The PDK used here is IHP SG13G2 with a modified .lib file: the timing, capacitance and power values were changed, while the .lef, .gds and wire RC files are unchanged. All results below are for the modified .lib, and differ from what the original PDK gives.

### src/rtl/led_blinker_if.sv
// rtl/led_blinker_if.sv - event/LED status bundle between event logic and the blinker
interface led_blinker_if #(
  parameter int PW = 3
) ();
  logic          event_in;
  logic          led_out;
  logic          busy;
  logic [PW-1:0] pending;
  logic          dropped;

  modport master (
    output event_in,
    input  led_out,
    input  busy,
    input  pending,
    input  dropped
  );

  modport slave (
    input  event_in,
    output led_out,
    output busy,
    output pending,
    output dropped
  );
endinterface

### src/rtl/led_blinker.sv
// rtl/led_blinker.sv - one visible blink (ON then OFF) per single-cycle event
// Define LED_BLINK_QUEUE_EN to queue events that arrive mid-blink; otherwise they are dropped.
module led_blinker #(
  parameter int CLK_FREQ_KHZ = 50000,
  parameter int ON_TIME      = 200,
  parameter int OFF_TIME     = 200,
  parameter int MAX_PENDING  = 7
) (
  input  logic          clk,
  input  logic          rst,
  led_blinker_if.slave  bus
);
  localparam int ON_CYCLES  = ON_TIME * CLK_FREQ_KHZ;
  localparam int OFF_CYCLES = OFF_TIME * CLK_FREQ_KHZ;
  localparam int MAX_CYC    = (ON_CYCLES > OFF_CYCLES) ? ON_CYCLES : OFF_CYCLES;
  localparam int CW         = $clog2(MAX_CYC + 1);
  localparam int PW         = $clog2(MAX_PENDING + 1);

  localparam logic [CW-1:0] ON_LOAD  = CW'(ON_CYCLES - 1);
  localparam logic [CW-1:0] OFF_LOAD = CW'(OFF_CYCLES - 1);
  localparam logic [PW-1:0] PEND_MAX = PW'(MAX_PENDING);

  typedef enum logic [1:0] {IDLE, ON, OFF} state_t;

  state_t        state;
  logic [CW-1:0] cnt;
  logic [PW-1:0] pend;
  logic          led_q;
  logic          busy_q;
  logic          drop_q;

  logic off_end;
  logic pend_nz;
  logic ev_busy;

  always_comb begin
    off_end = (state == OFF) && (cnt == '0);
    pend_nz = (pend != '0);
    // Events that neither start a blink from IDLE nor get consumed at the OFF boundary.
    ev_busy = bus.event_in && (state != IDLE) && !off_end;
  end

  always_ff @(posedge clk) begin
    if (rst) begin
      state  <= IDLE;
      cnt    <= '0;
      pend   <= '0;
      led_q  <= 1'b0;
      busy_q <= 1'b0;
      drop_q <= 1'b0;
    end else begin
      drop_q <= 1'b0;
      case (state)
        IDLE: begin
          if (bus.event_in) begin
            state  <= ON;
            cnt    <= ON_LOAD;
            led_q  <= 1'b1;
            busy_q <= 1'b1;
          end
        end
        ON: begin
          if (cnt == '0) begin
            state <= OFF;
            cnt   <= OFF_LOAD;
            led_q <= 1'b0;
          end else begin
            cnt <= cnt - 1'b1;
          end
        end
        OFF: begin
          if (cnt != '0) begin
            cnt <= cnt - 1'b1;
          end else if (pend_nz || bus.event_in) begin
            state <= ON;
            cnt   <= ON_LOAD;
            led_q <= 1'b1;
            // A simultaneous event replaces the queued one being popped: net pending unchanged.
            if (pend_nz && !bus.event_in) begin
              pend <= pend - 1'b1;
            end
          end else begin
            state  <= IDLE;
            busy_q <= 1'b0;
          end
        end
        default: begin
          state  <= IDLE;
          cnt    <= '0;
          led_q  <= 1'b0;
          busy_q <= 1'b0;
        end
      endcase

      if (ev_busy) begin
`ifdef LED_BLINK_QUEUE_EN
        if (pend != PEND_MAX) begin
          pend <= pend + 1'b1;
        end else begin
          drop_q <= 1'b1;
        end
`else
        drop_q <= 1'b1;
`endif
      end
    end
  end

`ifndef LED_BLINK_QUEUE_EN
  logic unused_pend_max;
  assign unused_pend_max = ^PEND_MAX;
`endif

  assign bus.led_out = led_q;
  assign bus.busy    = busy_q;
  assign bus.pending = pend;
  assign bus.dropped = drop_q;
endmodule
### src/flat_wrapper.sv
// flat-port wrapper written by rule: the top's interface ports become plain ports
module led_blinker_flat 
#(
  parameter int CLK_FREQ_KHZ = 50000,
  parameter int ON_TIME      = 200,
  parameter int OFF_TIME     = 200,
  parameter int MAX_PENDING  = 7
)
  (clk, rst, bus_event_in, bus_led_out, bus_busy, bus_pending, bus_dropped);
  led_blinker_if bus_i ();
  input  logic clk;
  input  logic rst;
  input wire logic [$bits(bus_i.event_in)-1:0] bus_event_in;
  output wire logic [$bits(bus_i.led_out)-1:0] bus_led_out;
  output wire logic [$bits(bus_i.busy)-1:0] bus_busy;
  output wire logic [$bits(bus_i.pending)-1:0] bus_pending;
  output wire logic [$bits(bus_i.dropped)-1:0] bus_dropped;
  assign bus_i.event_in = bus_event_in;
  assign bus_led_out = bus_i.led_out;
  assign bus_busy = bus_i.busy;
  assign bus_pending = bus_i.pending;
  assign bus_dropped = bus_i.dropped;
  led_blinker #(.CLK_FREQ_KHZ(CLK_FREQ_KHZ), .ON_TIME(ON_TIME), .OFF_TIME(OFF_TIME), .MAX_PENDING(MAX_PENDING)) u_core (.clk(clk), .rst(rst), .bus(bus_i));
endmodule
### config.mk
export PLATFORM = ihp-sg13g2
export DESIGN_NAME = led_blinker_flat
export DESIGN_NICKNAME = d
export VERILOG_FILES = /design/src/rtl/led_blinker_if.sv /design/src/rtl/led_blinker.sv /design/src/flat_wrapper.sv
export SDC_FILE = /design/constraint.sdc
export NUM_CORES = 1
export LEC_CHECK = 0
export ABC_CLOCK_PERIOD_IN_PS = 2700
export BUFFER_PORTS_ARGS = -buffer_cell sg13g2_buf_2
export CORE_UTILIZATION = 60
export CTS_BUF_LIST = sg13g2_buf_8
export CTS_CLUSTER_SIZE = 7
export DETAILED_ROUTE_END_ITERATION = 10
export LIB_FILES = /design/modified/sg13g2_stdcell_typ_1p20V_25C.lib
export PLACE_DENSITY = 0.8
export SETUP_SLACK_MARGIN = 0.05
export SLEW_MARGIN = 20
export SYNTH_ARGS = -nofsm -noshare
export SYNTH_HDL_FRONTEND = slang
export SYNTH_SLANG_ARGS = --single-unit
### constraint.sdc
create_clock -name clk -period 2.7 [get_ports clk]
set_input_delay 0.27 -clock clk [delete_from_list [all_inputs] [get_ports clk]]
set_output_delay 0.27 -clock clk [all_outputs]
set_load 0.05 [all_outputs]
### ihp-sg13g2_excerpts/config.mk
# From ihp-sg13g2/config.mk (excerpt)
# The design's config.mk overrides what is set with ?=.
export DONT_USE_CELLS += \
sg13g2_lgcp_1 \
sg13g2_sighold \
sg13g2_slgcp_1 \
sg13g2_dfrbp_2
export CORE_MARGIN ?= 17.5
export PLACE_DENSITY ?= 0.65
export MIN_ROUTING_LAYER    ?= Metal2
export MAX_ROUTING_LAYER    ?= Metal5
### ihp-sg13g2_excerpts/tech.lef
# From ihp-sg13g2/lef/sg13g2_tech.lef (excerpt)
LAYER Metal1
  TYPE ROUTING ;
  DIRECTION HORIZONTAL ;
  PITCH 0.42 ;
  WIDTH 0.16 ;
END Metal1
LAYER Metal2
  TYPE ROUTING ;
  DIRECTION VERTICAL ;
  PITCH 0.48 ;
  WIDTH 0.20 ;
END Metal2
LAYER Metal3
  TYPE ROUTING ;
  DIRECTION HORIZONTAL ;
  PITCH 0.42 ;
  WIDTH 0.20 ;
END Metal3
LAYER Metal4
  TYPE ROUTING ;
  DIRECTION VERTICAL ;
  PITCH 0.48 ;
  WIDTH 0.20 ;
END Metal4
LAYER Metal5
  TYPE ROUTING ;
  DIRECTION HORIZONTAL ;
  PITCH 0.42 ;
  WIDTH 0.20 ;
END Metal5
# From ihp-sg13g2/lef/sg13g2_stdcell.lef (excerpt)
SITE CoreSite
  CLASS CORE ;
  SIZE 0.48 BY 3.78 ;
END CoreSite
### ihp-sg13g2_excerpts/setRC.tcl
# From ihp-sg13g2/setRC.tcl (excerpt)
# Resistance in kohm and capacitance in pF, per um of wire. Final timing uses extracted values instead.
set_layer_rc -layer Metal2 -resistance 2.53519E-03 -capacitance 1.69121E-04
set_layer_rc -layer Metal3 -resistance 1.54329E-03 -capacitance 1.82832E-04
set_layer_rc -layer Metal4 -resistance 6.31424E-04 -capacitance 1.66454E-04
set_layer_rc -layer Metal5 -resistance 6.84051E-04 -capacitance 8.57431E-05
set_wire_rc -signal -resistance 2.07259E-03 -capacitance 1.73072E-04
set_wire_rc -clock -resistance 2.48603E-03 -capacitance 1.44812E-04
### ihp-sg13g2_excerpts/modified/cells.lib
/* modified .lib (not the original values) */
/* An excerpt, not the whole library; the values are the modified ones that the flow read. Cells:
   for some kinds of gate, the type with the most instances after synthesis of run 1. Some cells of
   the worst setup path after layout of run 1 are included. Delay tables are given for some arcs of
   that path, cut to the rows and columns near its slews and loads. Further tables are examples,
   with their first few index points only. Everything else is left out. */
/* /design/modified/sg13g2_stdcell_typ_1p20V_25C.lib (modified) */
library (sg13g2_stdcell_typ_1p20V_25C) {
  delay_model : table_lookup;
  capacitive_load_unit (1,pf);
  leakage_power_unit : "1pW";
  time_unit : "1ns";
  voltage_unit : "1V";
  nom_voltage : 1.2;
  power_lut_template (POWER_7x7ds1) {
    variable_1 : input_transition_time;
    variable_2 : total_output_net_capacitance;
  }
  lu_table_template (TIMING_DELAY_7x7ds1) {
    variable_1 : input_net_transition;
    variable_2 : total_output_net_capacitance;
  }
  power_lut_template (passive_POWER_7x1ds1) {
    variable_1 : input_transition_time;
  }
  cell (sg13g2_a21oi_1) {
    area : 9.072;
    cell_leakage_power : 115.622;
    pin (Y) {
      direction : "output";
      function : "!((A1*A2)+B1)";
      timing () {
        related_pin : "A2";
        timing_sense : negative_unate;
        timing_type : combinational;
        cell_rise (TIMING_DELAY_7x7ds1) {
          index_1 ("0.0186, 0.0966");
          index_2 ("0.001, 0.0234");
          values ( \
            "0.0714292, 0.242386", \
            "0.108062, 0.285528" \
          );
        }
      }
      internal_power () {
        related_pin : "B1";
        rise_power (POWER_7x7ds1) {
          index_1 ("0.0186, 0.0966, 0.174");
          index_2 ("0.001, 0.0234, 0.039");
          values ( \
            "0.00310874, 0.003729, 0.00367178", \
            "0.00302634, 0.00338401, 0.00345059", \
            "0.00323981, 0.0032779, 0.00336038" \
          );
        }
      }
    }
    pin (A1) {
      direction : "input";
      capacitance : 0.00349615;
      rise_capacitance : 0.00346367;
      fall_capacitance : 0.00352863;
    }
    pin (A2) {
      direction : "input";
      capacitance : 0.00353741;
      rise_capacitance : 0.00359115;
      fall_capacitance : 0.00348367;
    }
    pin (B1) {
      direction : "input";
      capacitance : 0.00333882;
      rise_capacitance : 0.00342061;
      fall_capacitance : 0.00325704;
    }
  }
  cell (sg13g2_and2_1) {
    area : 9.072;
    cell_leakage_power : 78.4377;
    pin (X) {
      direction : "output";
      function : "(A*B)";
    }
    pin (A) {
      direction : "input";
      capacitance : 0.00277139;
      rise_capacitance : 0.00277336;
      fall_capacitance : 0.00276941;
    }
    pin (B) {
      direction : "input";
      capacitance : 0.00276437;
      rise_capacitance : 0.00282256;
      fall_capacitance : 0.00270619;
    }
  }
  cell (sg13g2_and4_1) {
    area : 14.5152;
    pin (X) {
      direction : "output";
      function : "(A*B*C*D)";
      timing () {
        related_pin : "B";
        timing_sense : positive_unate;
        timing_type : combinational;
        cell_rise (TIMING_DELAY_7x7ds1) {
          index_1 ("0.3294, 0.6408");
          index_2 ("0.0234, 0.039");
          values ( \
            "0.329398, 0.37905", \
            "0.393876, 0.444001" \
          );
        }
      }
    }
    pin (A) {
      direction : "input";
      capacitance : 0.00258305;
      rise_capacitance : 0.00256848;
      fall_capacitance : 0.00259762;
    }
    pin (B) {
      direction : "input";
      capacitance : 0.00272041;
      rise_capacitance : 0.00275798;
      fall_capacitance : 0.00268283;
    }
    pin (C) {
      direction : "input";
      capacitance : 0.0027154;
      rise_capacitance : 0.00276312;
      fall_capacitance : 0.00266768;
    }
    pin (D) {
      direction : "input";
      capacitance : 0.00272407;
      rise_capacitance : 0.00278208;
      fall_capacitance : 0.00266605;
    }
  }
  cell (sg13g2_buf_4) {
    area : 14.5152;
    cell_leakage_power : 236.148;
    pin (X) {
      direction : "output";
      function : "A";
      timing () {
        related_pin : "A";
        timing_sense : positive_unate;
        timing_type : combinational;
        cell_rise (TIMING_DELAY_7x7ds1) {
          index_1 ("0.0186, 0.0966, 0.174");
          index_2 ("0.001, 0.0936");
          values ( \
            "0.0935388, 0.193343", \
            "0.148582, 0.249947", \
            "0.187531, 0.292161" \
          );
        }
      }
    }
    pin (A) {
      direction : "input";
      capacitance : 0.00314683;
      rise_capacitance : 0.00328032;
      fall_capacitance : 0.00301334;
    }
  }
  cell (sg13g2_dfrbpq_1) {
    area : 48.9888;
    cell_leakage_power : 311.415;
    pin (Q) {
      direction : "output";
      function : "IQ";
      timing () {
        related_pin : "CLK";
        timing_sense : non_unate;
        timing_type : rising_edge;
        cell_fall (TIMING_DELAY_7x7ds1) {
          index_1 ("0.0186, 0.0966");
          index_2 ("0.0234, 0.039");
          values ( \
            "0.221665, 0.258355", \
            "0.261664, 0.298499" \
          );
        }
      }
    }
    pin (CLK) {
      direction : "input";
      capacitance : 0.00290816;
      rise_capacitance : 0.00311782;
      fall_capacitance : 0.00266357;
      internal_power () {
        rise_power (passive_POWER_7x1ds1) {
          index_1 ("0.0186, 0.0966");
          values ( \
            "0.0146922, 0.0141785" \
          );
        }
      }
    }
    pin (D) {
      direction : "input";
      capacitance : 0.0014906;
      rise_capacitance : 0.00148001;
      fall_capacitance : 0.00150121;
    }
    pin (RESET_B) {
      direction : "input";
      capacitance : 0.00534099;
      rise_capacitance : 0.00535142;
      fall_capacitance : 0.0053323;
    }
    ff (IQ,IQN) {
      clear : "RESET_B'";
      clocked_on : "CLK";
      next_state : "D";
    }
  }
  cell (sg13g2_inv_1) {
    area : 5.4432;
    cell_leakage_power : 30.2415;
    pin (Y) {
      direction : "output";
      function : "!(A)";
      timing () {
        related_pin : "A";
        timing_sense : negative_unate;
        timing_type : combinational;
        cell_rise (TIMING_DELAY_7x7ds1) {
          index_1 ("0.0186, 0.0966");
          index_2 ("0.001, 0.0234");
          values ( \
            "0.0372221, 0.153663", \
            "0.0720985, 0.230556" \
          );
        }
      }
    }
    pin (A) {
      direction : "input";
      capacitance : 0.0031542;
      rise_capacitance : 0.00321112;
      fall_capacitance : 0.00309728;
    }
  }
  cell (sg13g2_nand2_1) {
    area : 7.2576;
    cell_leakage_power : 73.121;
    pin (Y) {
      direction : "output";
      function : "!(A*B)";
    }
    pin (A) {
      direction : "input";
      capacitance : 0.00282821;
      rise_capacitance : 0.00286909;
      fall_capacitance : 0.00278734;
    }
    pin (B) {
      direction : "input";
      capacitance : 0.00291856;
      rise_capacitance : 0.00303411;
      fall_capacitance : 0.002803;
    }
  }
  cell (sg13g2_nand3_1) {
    area : 9.072;
    pin (Y) {
      direction : "output";
      function : "!(A*B*C)";
      timing () {
        related_pin : "C";
        timing_sense : negative_unate;
        timing_type : combinational;
        cell_fall (TIMING_DELAY_7x7ds1) {
          index_1 ("0.0186, 0.0966, 0.174");
          index_2 ("0.001, 0.0234");
          values ( \
            "0.0588656, 0.198288", \
            "0.0853797, 0.230476", \
            "0.102886, 0.257688" \
          );
        }
      }
    }
    pin (A) {
      direction : "input";
      capacitance : 0.00282217;
      rise_capacitance : 0.00285743;
      fall_capacitance : 0.00278692;
    }
    pin (B) {
      direction : "input";
      capacitance : 0.0029493;
      rise_capacitance : 0.00305261;
      fall_capacitance : 0.00284599;
    }
    pin (C) {
      direction : "input";
      capacitance : 0.00291959;
      rise_capacitance : 0.00303825;
      fall_capacitance : 0.00280093;
    }
  }
  cell (sg13g2_nor3_1) {
    area : 9.072;
    cell_leakage_power : 65.608;
    pin (Y) {
      direction : "output";
      function : "!(A+B+C)";
    }
    pin (A) {
      direction : "input";
      capacitance : 0.00349274;
      rise_capacitance : 0.00344535;
      fall_capacitance : 0.00354011;
    }
    pin (B) {
      direction : "input";
      capacitance : 0.00350582;
      rise_capacitance : 0.00349467;
      fall_capacitance : 0.00351698;
    }
    pin (C) {
      direction : "input";
      capacitance : 0.00336256;
      rise_capacitance : 0.00345237;
      fall_capacitance : 0.00327275;
    }
  }
  cell (sg13g2_nor4_2) {
    area : 21.7728;
    pin (Y) {
      direction : "output";
      function : "!(A+B+C+D)";
      timing () {
        related_pin : "B";
        timing_sense : negative_unate;
        timing_type : combinational;
        cell_rise (TIMING_DELAY_7x7ds1) {
          index_1 ("0.0966, 0.174, 0.3294");
          index_2 ("0.001, 0.0468, 0.078");
          values ( \
            "0.139678, 0.432382, 0.628358", \
            "0.157181, 0.454891, 0.651281", \
            "0.181297, 0.497571, 0.695019" \
          );
        }
      }
    }
    pin (A) {
      direction : "input";
      capacitance : 0.0066803;
      rise_capacitance : 0.00660313;
      fall_capacitance : 0.00675746;
    }
    pin (B) {
      direction : "input";
      capacitance : 0.00663191;
      rise_capacitance : 0.00661178;
      fall_capacitance : 0.00665202;
    }
    pin (C) {
      direction : "input";
      capacitance : 0.00657959;
      rise_capacitance : 0.00661217;
      fall_capacitance : 0.00654701;
    }
    pin (D) {
      direction : "input";
      capacitance : 0.00641941;
      rise_capacitance : 0.00663367;
      fall_capacitance : 0.00620514;
    }
  }
  cell (sg13g2_o21ai_1) {
    area : 9.072;
    cell_leakage_power : 97.5128;
    pin (Y) {
      direction : "output";
      function : "!((A1+A2)*B1)";
      timing () {
        related_pin : "A1";
        timing_sense : negative_unate;
        timing_type : combinational;
        cell_rise (TIMING_DELAY_7x7ds1) {
          index_1 ("0.0186, 0.0966, 0.174");
          index_2 ("0.001, 0.0234, 0.039");
          values ( \
            "0.0855571, 0.286243, 0.42366", \
            "0.122046, 0.327721, 0.4655", \
            "0.145772, 0.363219, 0.501503" \
          );
        }
      }
      internal_power () {
        related_pin : "B1";
        rise_power (POWER_7x7ds1) {
          index_1 ("0.0186, 0.0966, 0.174");
          index_2 ("0.001, 0.0234, 0.039");
          values ( \
            "0.00208863, 0.002722, 0.0027126", \
            "0.00189948, 0.00243091, 0.00247898", \
            "0.00208235, 0.00225251, 0.00242068" \
          );
        }
      }
    }
    pin (A1) {
      direction : "input";
      capacitance : 0.00289953;
      rise_capacitance : 0.00297919;
      fall_capacitance : 0.00281987;
    }
    pin (A2) {
      direction : "input";
      capacitance : 0.00287292;
      rise_capacitance : 0.00303368;
      fall_capacitance : 0.00271215;
    }
    pin (B1) {
      direction : "input";
      capacitance : 0.00276028;
      rise_capacitance : 0.00283767;
      fall_capacitance : 0.00268289;
    }
  }
  cell (sg13g2_or3_1) {
    area : 12.7008;
    cell_leakage_power : 60.9615;
    pin (X) {
      direction : "output";
      function : "(A+B+C)";
    }
    pin (A) {
      direction : "input";
      capacitance : 0.00215321;
      rise_capacitance : 0.00216199;
      fall_capacitance : 0.00214444;
    }
    pin (B) {
      direction : "input";
      capacitance : 0.00209793;
      rise_capacitance : 0.00212844;
      fall_capacitance : 0.00206743;
    }
    pin (C) {
      direction : "input";
      capacitance : 0.00199456;
      rise_capacitance : 0.00207449;
      fall_capacitance : 0.00191463;
    }
  }
  cell (sg13g2_or4_1) {
    area : 14.5152;
    pin (X) {
      direction : "output";
      function : "(A+B+C+D)";
      timing () {
        related_pin : "A";
        timing_sense : positive_unate;
        timing_type : combinational;
        cell_fall (TIMING_DELAY_7x7ds1) {
          index_1 ("0.0966, 0.174");
          index_2 ("0.001, 0.0234, 0.039");
          values ( \
            "0.361267, 0.509075, 0.580105", \
            "0.393378, 0.542251, 0.612682" \
          );
        }
      }
      timing () {
        related_pin : "D";
        timing_sense : positive_unate;
        timing_type : combinational;
        cell_fall (TIMING_DELAY_7x7ds1) {
          index_1 ("0.0966, 0.174");
          index_2 ("0.001, 0.0234");
          values ( \
            "0.283179, 0.431208", \
            "0.323932, 0.472639" \
          );
        }
      }
    }
    pin (A) {
      direction : "input";
      capacitance : 0.00214792;
      rise_capacitance : 0.00215885;
      fall_capacitance : 0.00213698;
    }
    pin (B) {
      direction : "input";
      capacitance : 0.00207263;
      rise_capacitance : 0.00210177;
      fall_capacitance : 0.00204351;
    }
    pin (C) {
      direction : "input";
      capacitance : 0.00204544;
      rise_capacitance : 0.00208776;
      fall_capacitance : 0.00200314;
    }
    pin (D) {
      direction : "input";
      capacitance : 0.0019773;
      rise_capacitance : 0.00206385;
      fall_capacitance : 0.00189075;
    }
  }
  cell (sg13g2_tiehi) {
    area : 7.2576;
    cell_leakage_power : 41.8076;
    pin (L_HI) {
      direction : "output";
      function : "1";
    }
  }
  cell (sg13g2_xor2_1) {
    area : 14.5152;
    cell_leakage_power : 109.042;
    pin (X) {
      direction : "output";
      function : "(A^B)";
      timing () {
        related_pin : "A";
        timing_sense : non_unate;
        timing_type : combinational;
        cell_rise (TIMING_DELAY_7x7ds1) {
          index_1 ("0.0186, 0.0966");
          index_2 ("0.001, 0.0234");
          values ( \
            "0.0657733, 0.213547", \
            "0.0978204, 0.250619" \
          );
        }
      }
    }
    pin (A) {
      direction : "input";
      capacitance : 0.00654961;
      rise_capacitance : 0.00662756;
      fall_capacitance : 0.00647164;
    }
    pin (B) {
      direction : "input";
      capacitance : 0.0058546;
      rise_capacitance : 0.00594712;
      fall_capacitance : 0.00576207;
    }
  }
}
The following results are with the modified .lib, not the original.
==> Use of the excerpt's cells after synthesis of run 1 <==
{ "synth_cells_by_type": {"columns": ["cell_type", "n", "area_um2"], "rows": [
  ["dfrbpq_1", 32, 1567.6],
  ["o21ai_1", 30, 272.2],
  ["a21oi_1", 26, 235.9],
  ["nand2_1", 20, 145.2],
  ["inv_1", 19, 103.4],
  ["nor3_1", 16, 145.2],
  ["nand3_1", 10, 90.7],
  ["buf_4", 4, 58.1],
  ["or3_1", 4, 50.8],
  ["or4_1", 3, 43.5],
  ["and2_1", 3, 27.2],
  ["and4_1", 2, 29.0],
  ["xor2_1", 2, 29.0],
  ["nor4_2", 1, 21.8],
  ["tiehi", 1, 7.3],
  ["other types (14)", 58, 647.5],
  ["all cells", 231, 3474.3]
]} }

==> Slew, load and delay along the final worst setup path of run 1 <==
Loads are pin plus wire capacitance. Wire resistance can move a delay away from a plain table lookup.
{ "layout_path_start": {"path_kind": "reg-to-reg", "launch_clock_arrival_ns": 0.2220} }
{ "layout_arcs": {"columns": ["cell_type", "arc", "edges", "input_wire_delay_ns", "in_slew_ns", "fanout", "load_pF", "cell_delay_ns", "out_arrival_ns"], "rows": [
  ["dfrbpq_1", "CLK->Q", "rise->fall", 0.0000, 0.0317, 8, 0.0309, 0.2459, 0.4679],
  ["or4_1", "A->X", "fall->fall", 0.0003, 0.1062, 2, 0.0126, 0.4417, 0.9099],
  ["nor4_2", "B->Y", "fall->rise", 0.0001, 0.1223, 8, 0.0335, 0.3541, 1.2641],
  ["and4_1", "B->X", "rise->rise", 0.0006, 0.3539, 6, 0.0260, 0.3425, 1.6072],
  ["nand3_1", "C->Y", "rise->fall", 0.0004, 0.1377, 4, 0.0139, 0.1814, 1.7889],
  ["or4_1", "D->X", "fall->fall", 0.0000, 0.1632, 1, 0.0052, 0.3463, 2.1352],
  ["a21oi_1", "A2->Y", "fall->rise", 0.0000, 0.0836, 1, 0.0023, 0.1119, 2.2472]
]} }
{ "layout_capture": {"t_arrival_ns": 2.2472, "t_required_ns": 2.7806, "setup_slack_ns": 0.5334} }

The following results are with the modified .lib, not the original.
==> impl_metrics.ini, run 1 <==
[clock_network]
root_buffer = buf_8
insertion_delay_ns = 0.22
cts_resized = 0
cts_tree = built
hold_buffers = 0
cts.reportedPaths.clkPinSlew_ns = 0.03
cts_buffers = 9
cts_setup_buffers = 0
cts.path.max_buffers = 2
htreeDepth = 3
cts.sinks = 32

[worst_setup_path]
worst-path-max-fanout = 8
path_common_cell = or4_1
crit_family = simple AND/OR/NAND/NOR gates
crit_type = reg2reg
cp-start-kind = flop
cp.required_ns = 2.78
path_buf_inv = 0
slowest_stage = or4_1
cp-end-kind = flop
critical-path-max-stage-delay_ns = 0.44
worstPathArrival_ns = 2.25
crit_chain = or4_1, nor4_2, and4_1, nand3_1, or4_1, a21oi_1

[timing]
tightest_slew_ns = 0.5500
finalHoldViolations = 0
timing.final.crit_share = 0.8024
period_minus_slack_ns = 2.167
fin_skew_ns = 0.002641
fin_tns_setup_ns = 0
max_freq_ghz = 0.4616
rsz0062_at_grt = no
slew_headroom = 0.7807
setup_violations = 0
maxSlewViolCount = 0
drv_fanout = 0

[floorplanning]
boundaryPins = 9
die_x_um = 111.1
die-area_um2 = 12340
nWellTaps = 0
core-area_um2 = 5447
initial_core_util = 0.6379
die_h_um = 111.1
rows = 19

[placed_design]
dpl-instance-area_um2 = 3672
place_congestion = 0.4355
dp.cells = 268
hpwl_mm = 4.269
portBuffers = 8

[synthesis]
ys_seq_area_frac = 0.4512
yosys_warnings = 1
yosysUniqueCellTypes = 29
syn_inst = 231
ys_seq_elements = 32
synthesis.area_um2 = 3475
syn_avg_cell_area_um2 = 15.04

[min_path]
min_path_type = in2reg

[detailed_routing]
wire_per_inst_um = 20.80
routed-wl-metal4_um = 121
drc = 0
vias_per_cell = 6.368
wl_metal2_mm = 3.076
wl_mm = 5.762
routed.top_layer = Metal4
num_vias = 1764
ant_nets = 0
wl_metal3_mm = 2.564
drt_pass1_iterations = 4
first_iter_violations = 107

[power_and_ir_drop]
p_int_uw = 1362
p_sw_uw = 249.7
share_comb_of_total_power = 0.107
ir_drop_mv = 3.954
leakage_uw = 0.08123
powerDensity_nw_per_um2 = 414.9
switching_share = 0.1549
sequentialPowerShare = 0.580
p_clk_frac = 0.314

[global_routing]
grt_pass1_wl_mm = 9.547
gr-total-overflow = 0
antenna_found_initial = 0
grt_usage = 0.07023
grt_pass1_vias = 1689
grt_max_degree = 9

[finish]
nets = 282
final_core_util = 0.7132
finalInstanceArea_um2 = 3885
drive_gt1_frac = 0.06498
diodes = 0
syn_to_final_growth_pct = 11.80
stdcell_count = 277

[status]
status = completed

[run]
drv_cap = 0
final cells by class:
type / count / area (um2)
clock buffers: 9 / 212.3
repair buffers: 16 / 130.6
inverters: 19 / 103.4
tie cells: 32 / 232.2
flip-flops and latches: 32 / 1568
fillers: 273 / 1562
multi-input cells: 169 / 1638
kinds of logic (layout without fill, tap and decap cells):
family,Yosys count,count (layout),share of synthesized area
buffers and inverters,29,44,0.07520
flip-flops,32,32,0.4512
XOR/XNOR,3,3,0.01253
AND/OR/NAND/NOR,91,91,0.2423
AO/OA/AOI/OAI,75,75,0.2167
other,1,32,0.002089
power by group through the flow:
| stage | registers, uW | logic [uW] | clock network, uW |
|---|---|---|---|
| final | 934 | 172 | 506 |
| after global routing | 936 | 190 | 538 |
| after CTS | 933 | 169 | 515 |
| after detailed placement | 942 | 168 | 0 |
| after global placement | 941 | 168 | 0 |
| after floorplan | 939 | 146 | 0 |
layout by cell type (no fill, tap or decap), drive strengths merged:
cell / synthesis / layout
dfrbpq: 32 / 32
and4: 2 / 2
nand2: 20 / 20
a21oi: 26 / 26
tiehi: 1 / 32
nor3: 16 / 16
or4: 3 / 3
a21o: 5 / 5
and3: 2 / 2
nand3b: 1 / 1
nand2b: 2 / 2
nor2: 16 / 16
or3: 4 / 4
a221oi: 8 / 8
a22oi: 6 / 6
nor4: 8 / 8
or2: 2 / 2
o21ai: 30 / 30
nand4: 2 / 2
nand3: 10 / 10
buf: 9 / 25
xor2: 2 / 2
xnor2: 1 / 1
and2: 3 / 3
inv: 19 / 19
registers in the layout, summed over array words and instances, names as in the netlist:
register            cells
u_core.bus.busy         1
u_core.bus.dropped      1
u_core.bus.led_out      1
u_core.bus.pending      3
u_core.cnt             24
u_core.state            2
synth_stat cells:
| cell type | number | area, um2 |
|---|---|---|
| a21o_1 | 5 | 63.50 |
| a21oi_1 | 26 | 235.9 |
| a221oi_1 | 8 | 116.1 |
| a22oi_1 | 6 | 65.09 |
| and2_1 | 3 | 27.22 |
| and3_1 | 2 | 25.40 |
| and4_1 | 2 | 29.03 |
| buf_1 | 2 | 14.52 |
| buf_4 | 4 | 58.06 |
| buf_8 | 3 | 70.76 |
| dfrbpq_1 | 32 | 1568 |
| dlygate4sd2_1 | 1 | 14.52 |
| inv_1 | 19 | 103.4 |
| nand2_1 | 20 | 145.2 |
| nand2b_1 | 2 | 18.14 |
| nand3_1 | 10 | 90.72 |
| nand3b_1 | 1 | 12.70 |
| nand4_1 | 2 | 21.77 |
| nor2_1 | 16 | 116.1 |
| nor3_1 | 16 | 145.2 |
| nor4_1 | 7 | 76.20 |
| nor4_2 | 1 | 21.77 |
| o21ai_1 | 30 | 272.2 |
| or2_1 | 2 | 18.14 |
| or3_1 | 4 | 50.80 |
| or4_1 | 3 | 43.55 |
| tiehi | 1 | 7.258 |
| xnor2_1 | 1 | 14.52 |
| xor2_1 | 2 | 29.03 |
through the flow:
| step | hold WS (ns) | setup WS, ns | power, uW |
|---|---|---|---|
| after CTS | 0.2743 | 0.5377 | 1618 |
| after detailed placement | 0.3367 | 0.5731 | 1110 |
| final | 0.2822 | 0.5334 | 1612 |
| after global placement | 0.3335 | 0.6544 | 1109 |
| after floorplan | 0.3083 | 0.7144 | 1085 |
| after global routing | 0.2651 | 0.3075 | 1664 |
routing by layer:
metal,up-vias,global-route usage
Metal1,923,-
Metal2,804,0.1801
Metal3,37,0.1096
Metal4,0,0
Metal5,-,0
final timing paths:
check	startpoint	to	slack, ns	cells past startpoint
worst max-delay path	u_core.cnt[3]	u_core.bus.pending[1]	0.53	6
worst min-delay path	rst	u_core.cnt[1]	0.28	2
worst max register to register	u_core.cnt[3]	u_core.bus.pending[1]	0.53	6
worst min register to register	u_core.cnt[7]	u_core.cnt[7]	0.35	2
Note: power is estimated with default switching activity, not from simulation.
==> run 2: changes to the inputs <==
--- a/config.mk
+++ b/config.mk
@@ -5,7 +5,8 @@
 export SDC_FILE = /design/constraint.sdc
 export NUM_CORES = 1
 export LEC_CHECK = 0
-export ABC_CLOCK_PERIOD_IN_PS = 2700
+export ABC_AREA = 1
+export ABC_CLOCK_PERIOD_IN_PS = 2100
 export BUFFER_PORTS_ARGS = -buffer_cell sg13g2_buf_2
 export CORE_UTILIZATION = 60
 export CTS_BUF_LIST = sg13g2_buf_8
==> constraint.sdc (replaced) <==
create_clock -name clk -period 2.1 [get_ports clk]
set_input_delay 0.21 -clock clk [delete_from_list [all_inputs] [get_ports clk]]
set_output_delay 0.21 -clock clk [all_outputs]
set_load 0.05 [all_outputs]
The following results are with the modified .lib, not the original.
==> run 2 against run 1 <==
Compared with the run above: combinational power is 87% higher; sequential share of layout area is 2.6 points lower; sequential cell count stayed put; fmax is 17% higher; register-to-register slack worse by 0.29 ns; via count is 3.5% lower; setup slack worse by 0.29 ns; largest power group unchanged.
==> impl_metrics.ini, run 2 <==
[detailed_routing]
vias_per_cell = 4.994
num_vias = 1703
ant_nets = 0
drt_pass1_iterations = 4
first_iter_violations = 97
wl_mm = 5.280
wire_per_inst_um = 15.48
drc = 0

[finish]
diodes = 0
final_cell_mix = 95 x nand2_1, 32 x dfrbpq_1, 32 x tiehi
regMostFlops = u_core.cnt
multiInputGateArea_um2 = 1738
register_area_um2 = 1568
drive_gt1_frac = 0.1173
nets = 346
syn_to_final_growth_pct = 14.63
layout_commonest_cell = nand2_1
finalInstanceArea_um2 = 4151
fillers = 299
largest_reg_flops = 24

[synthesis]
ys_top_cells_by_area = dfrbpq_1 43%, nand2_1 19%, nor2_1 6.0%, inv_1 4.7%, a21oi_1 4.0%
ys_seq_area_frac = 0.4329
yosysTopAreaCell = dfrbpq_1
syn_avg_cell_area_um2 = 12.66
yosys_warnings = 1
synth_top_flop_cell = dfrbpq_1
synthesis.area_um2 = 3622
yosysUniqueCellTypes = 25
synth.top_cell.area_share = 0.4329
ys_seq_elements = 32
syn_inst = 286
synth_commonest_cells = 95 x nand2_1, 32 x dfrbpq_1, 31 x inv_1
yosysMostFrequentCell = nand2_1

[timing]
fin_skew_ns = 0.002804
max_freq_ghz = 0.5395
setup_violations = 0
slew_headroom = 0.8898
period_minus_slack_ns = 1.854
drv_fanout = 0
fin_tns_setup_ns = 0
maxSlewViolCount = 0
finalHoldViolations = 0
timing.final.crit_share = 0.8826
tightest_slew_ns = 0.2763
rsz0062_at_grt = no

[global_routing]
grt.busiest_layer = Metal2
grt_usage = 0.06389
gr-total-overflow = 0
grt_max_degree = 9
grt_util_metal2 = 0.1681
antenna_found_initial = 0
grt_use_metal3 = 0.09640
grt_pass1_vias = 1675
metal4_usage = 0
grt_pass1_wl_mm = 8.942

[placed_design]
place_congestion = 0.4531
hpwl_mm = 4.038
dpl-instance-area_um2 = 3925
portBuffers = 8

[floorplanning]
core-area_um2 = 5842
boundaryPins = 9
nWellTaps = 0
die_x_um = 112.7
rows = 20
die-area_um2 = 12700
initial_core_util = 0.6199
die_h_um = 112.7

[clock_network]
cts.sinks = 32
cts_tree = built
insertion_delay_ns = 0.22
cts.path.max_buffers = 2
cts_resized = 0
htreeDepth = 3
root_buffer = buf_8
cts_buffers = 9
cts.reportedPaths.clkPinSlew_ns = 0.03

[power_and_ir_drop]
switching_share = 0.1647
sequentialPowerShare = 0.556
share_comb_of_total_power = 0.147
leakage_uw = 0.08815
p_clk_frac = 0.297
p_sw_uw = 361.2
ir_drop_mv = 3.691
power.total_uw = 2194
powerDensity_nw_per_um2 = 528.4
p_int_uw = 1832

[worst_setup_path]
critical-path-max-stage-delay_ns = 0.27
slowest_stage = nand4_1
cp-end-kind = flop
crit_type = reg2reg
worstPathArrival_ns = 1.95
rrSetupSlack_ns = 0.25
crit_family = simple AND/OR/NAND/NOR gates
cp-start-kind = flop
path_buf_inv = 3
crit_chain = nor2_2, nand3_1, nor2b_2, nand4_1, nor2b_2, nand2b_2, nand2_2, inv_2, buf_1, nand2_1, nand2_1, nand2_1, inv_1
cp.required_ns = 2.20
path_common_cell = nand2_1
worst-path-max-fanout = 7

[min_path]
min_path_type = in2reg

[run]
drv_cap = 0

[status]
status = completed
run 2: worst paths after layout:
path / depth (start not counted) / from / to
worst min register to register: 2 / u_core.bus.led_out / u_core.bus.led_out
worst max register to register: 13 / u_core.cnt[0] / u_core.cnt[14]
worst min-delay path: 2 / rst / u_core.bus.pending[0]
worst max-delay path: 13 / u_core.cnt[0] / u_core.cnt[14]
run 2: kinds of logic after synthesis:
| logic type | Yosys count | share of synthesized area |
|---|---|---|
| other cells | 1 | 0.002004 |
| buf+inv | 46 | 0.08517 |
| compound gates | 21 | 0.05261 |
| simple gates | 178 | 0.3953 |
| flops | 32 | 0.4329 |
| xor+xnor | 8 | 0.03206 |
run 2: power groups by stage:
stage	registers, uW	logic (uW)	clock network [uW]
after detailed placement	1230	317	0
after floorplan	1240	253	0
final	1220	322	651
after global routing	1230	359	687
after global placement	1230	312	0
after CTS	1220	319	662
run 2: timing repair:
action | CTS | global route
setup endpoints to repair | 0 | 9
hold buffers | 0 | 0
hold endpoints to repair | 0 | 0
setup buffers | 0 | 2
run 2: per-layer routing:
metal	wire, um	part of all wire	up-vias
Metal1	-	-	980
Metal4	72	0.014	0
Metal5	0	0	-
Metal2	3083	0.58	711
Metal3	2124	0.40	12
run 2: layout make-up:
type | instances | share of cell area
tie | 32 | 0.05594
multi-input combinational | 207 | 0.4187
inverter | 39 | 0.05463
clock buffer | 9 | 0.05114
sequential | 32 | 0.3776
timing repair buffer | 22 | 0.04196
run 2: metrics by stage:
stage          utilization  hold slack (ns)  cells  worst slack (ns)
3_5_place_dp        0.6717           0.3236    330            0.2096
3_3_place_gp        0.6717           0.3032    330            0.2983
4_1_cts             0.7081           0.2288    339            0.1993
5_1_grt             0.7106           0.2339    341           0.05794
2_1_floorplan            -           0.3118    317            0.4810
6_report            0.7106           0.2340    341            0.2465
==> run 3: changes to the inputs <==
--- a/config.mk
+++ b/config.mk
@@ -6,7 +6,7 @@
 export NUM_CORES = 1
 export LEC_CHECK = 0
 export ABC_AREA = 1
-export ABC_CLOCK_PERIOD_IN_PS = 2100
+export ABC_CLOCK_PERIOD_IN_PS = 1760
 export BUFFER_PORTS_ARGS = -buffer_cell sg13g2_buf_2
 export CORE_UTILIZATION = 60
 export CTS_BUF_LIST = sg13g2_buf_8
==> constraint.sdc (replaced) <==
create_clock -name clk -period 1.76 [get_ports clk]
set_input_delay 0.176 -clock clk [delete_from_list [all_inputs] [get_ports clk]]
set_output_delay 0.176 -clock clk [all_outputs]
set_load 0.05 [all_outputs]
The following results are with the modified .lib, not the original.
==> run 3 against run 2 <==
Compared with the run above: setup slack worse by 0.12 ns; total power is 22% higher; routed wire length is 11% higher; count of clock-buffer cells in the layout stayed put; design area is 4.4% higher; non-clock buffer count is 13 higher; hold slack worse by 0.025 ns; via count is 9.2% higher; die area stayed put; largest cell class unchanged.
==> impl_metrics.ini, run 3 (synthesis gave the netlist of run 2 again) <==
[detailed_routing]
wire_per_inst_um = 16.61
num_vias = 1859
drt_pass1_iterations = 4
ant_nets = 0
drc = 0
first_iter_violations = 159
wl_mm = 5.881
vias_per_cell = 5.251

[placed_design]
dpl-instance-area_um2 = 3957
hpwl_mm = 4.198
dp.cells = 334
portBuffers = 8
place_congestion = 0.4532

[worst_setup_path]
cp.required_ns = 1.86
critical-path-max-stage-delay_ns = 0.23
crit_chain = nor2_2, nand3_1, nor2b_2, nand4_1, buf_1, nor2b_2, nand3_1, nand2_2, nand2_2, nand2_2, nand2_2, nand2_2, inv_2
worstPathArrival_ns = 1.73
cp-end-kind = flop
slowest_stage = nand4_1
crit_family = simple AND/OR/NAND/NOR gates
path_common_cell = nand2_2
worst-path-max-fanout = 6
path_buf_inv = 2
crit_type = reg2reg
cp-start-kind = flop

[floorplanning]
die-area_um2 = 12700
boundaryPins = 9
die_x_um = 112.7
nWellTaps = 0
die_h_um = 112.7
initial_core_util = 0.6199
rows = 20
core-area_um2 = 5842

[finish]
multiInputGateArea_um2 = 1774
diodes = 0
largest_reg_flops = 24
final_core_util = 0.7416
stdcell_count = 354
final_cell_mix = 89 x nand2_1, 32 x tiehi, 30 x nor2_1
drive_gt1_frac = 0.1667
regMostFlops = u_core.cnt
register_area_um2 = 1573
finalInstanceArea_um2 = 4333
layout_commonest_cell = nand2_1
fillers = 288
nets = 359
syn_to_final_growth_pct = 19.64

[power_and_ir_drop]
leakage_uw = 0.08284
ir_drop_mv = 6.883
p_clk_frac = 0.291
p_sw_uw = 450.5
power.total_uw = 2677
switching_share = 0.1683
p_int_uw = 2226
share_comb_of_total_power = 0.164
powerDensity_nw_per_um2 = 617.8
sequentialPowerShare = 0.545

[global_routing]
gr-total-overflow = 0
antenna_found_initial = 0
grt_pass1_vias = 1712
grt_pass1_wl_mm = 9.453
grt_usage = 0.06768
grt_max_degree = 9

[timing]
rsz0062_at_grt = yes
tightest_slew_ns = 0.2472
setup_violations = 0
maxSlewViolCount = 0
fin_skew_ns = 0.003572
timing.final.crit_share = 0.9269
hold_ws_ns = 0.2089
drv_fanout = 0
period_minus_slack_ns = 1.631
finalHoldViolations = 0
max_freq_ghz = 0.6130
slew_headroom = 0.9014

[clock_network]
cts.path.max_buffers = 2
cts.reportedPaths.clkPinSlew_ns = 0.03
insertion_delay_ns = 0.22
htreeDepth = 3
root_buffer = buf_8
cts_buffers = 9
cts.sinks = 32
cts_tree = built

[run]
drv_cap = 0

[min_path]
min_path_type = in2reg

[status]
status = completed
run 3: final timing paths:
path | from | end | slack (ns) | cells past startpoint
worst max-delay path | u_core.cnt[1] | u_core.cnt[21] | 0.13 | 13
worst min-delay path | rst | u_core.cnt[2] | 0.21 | 2
worst max register to register | u_core.cnt[1] | u_core.cnt[21] | 0.13 | 13
worst min register to register | u_core.bus.led_out | u_core.bus.led_out | 0.33 | 2
run 3: per-stage QoR:
| stage | worst slack [ns] | setup TNS (ns) |
|---|---|---|
| final | 0.1286 | 0 |
| after global routing | -0.01813 | -0.07207 |
| after CTS | 0.06109 | 0 |
| after detailed placement | 0.07744 | 0 |
| after global placement | 0.1383 | 0 |
| after floorplan | 0.1410 | 0 |
run 3: metal layers:
layer	global-route usage	routed length, um	part of all wire
Metal2	0.1860	3291	0.56
Metal3	0.09612	2221	0.38
Metal4	0	348	0.059
Metal5	0	20	0.0034
run 3: worst reg2reg max path: stages, from the launching register on:
cell and delay, ns:
dfrbpq_2 0.21, nor2_2 0.08, nand3_1 0.13, nor2b_2 0.10, nand4_1 0.23, buf_1 0.18
nor2b_2 0.13, nand3_1 0.16, nand2_2 0.06, nand2_2 0.05, nand2_2 0.04, nand2_2 0.05
nand2_2 0.04, inv_2 0.05
run 3: power groups by stage:
stage	registers (uW)	clock network, uW	logic [uW]
2_1_floorplan	1480	0	302
3_3_place_gp	1470	0	384
3_5_place_dp	1470	0	390
4_1_cts	1460	792	394
5_1_grt	1460	824	481
6_report	1460	778	439
run 3: area by class of cell:
class,count,area share
flip-flops and latches,32,0.3631
clock buffers,9,0.04899
inverters,39,0.05402
repair buffers,35,0.07077
multi-input cells,207,0.4095
tie cells,32,0.05360
run 3: repair_timing:
| item | 4_1_cts | 5_1_grt |
|---|---|---|
| setup buffers | 0 | 11 |
| hold buffers | 0 | 0 |
| gates resized for setup | 0 | 22 |
| setup endpoints to repair | 0 | 26 |
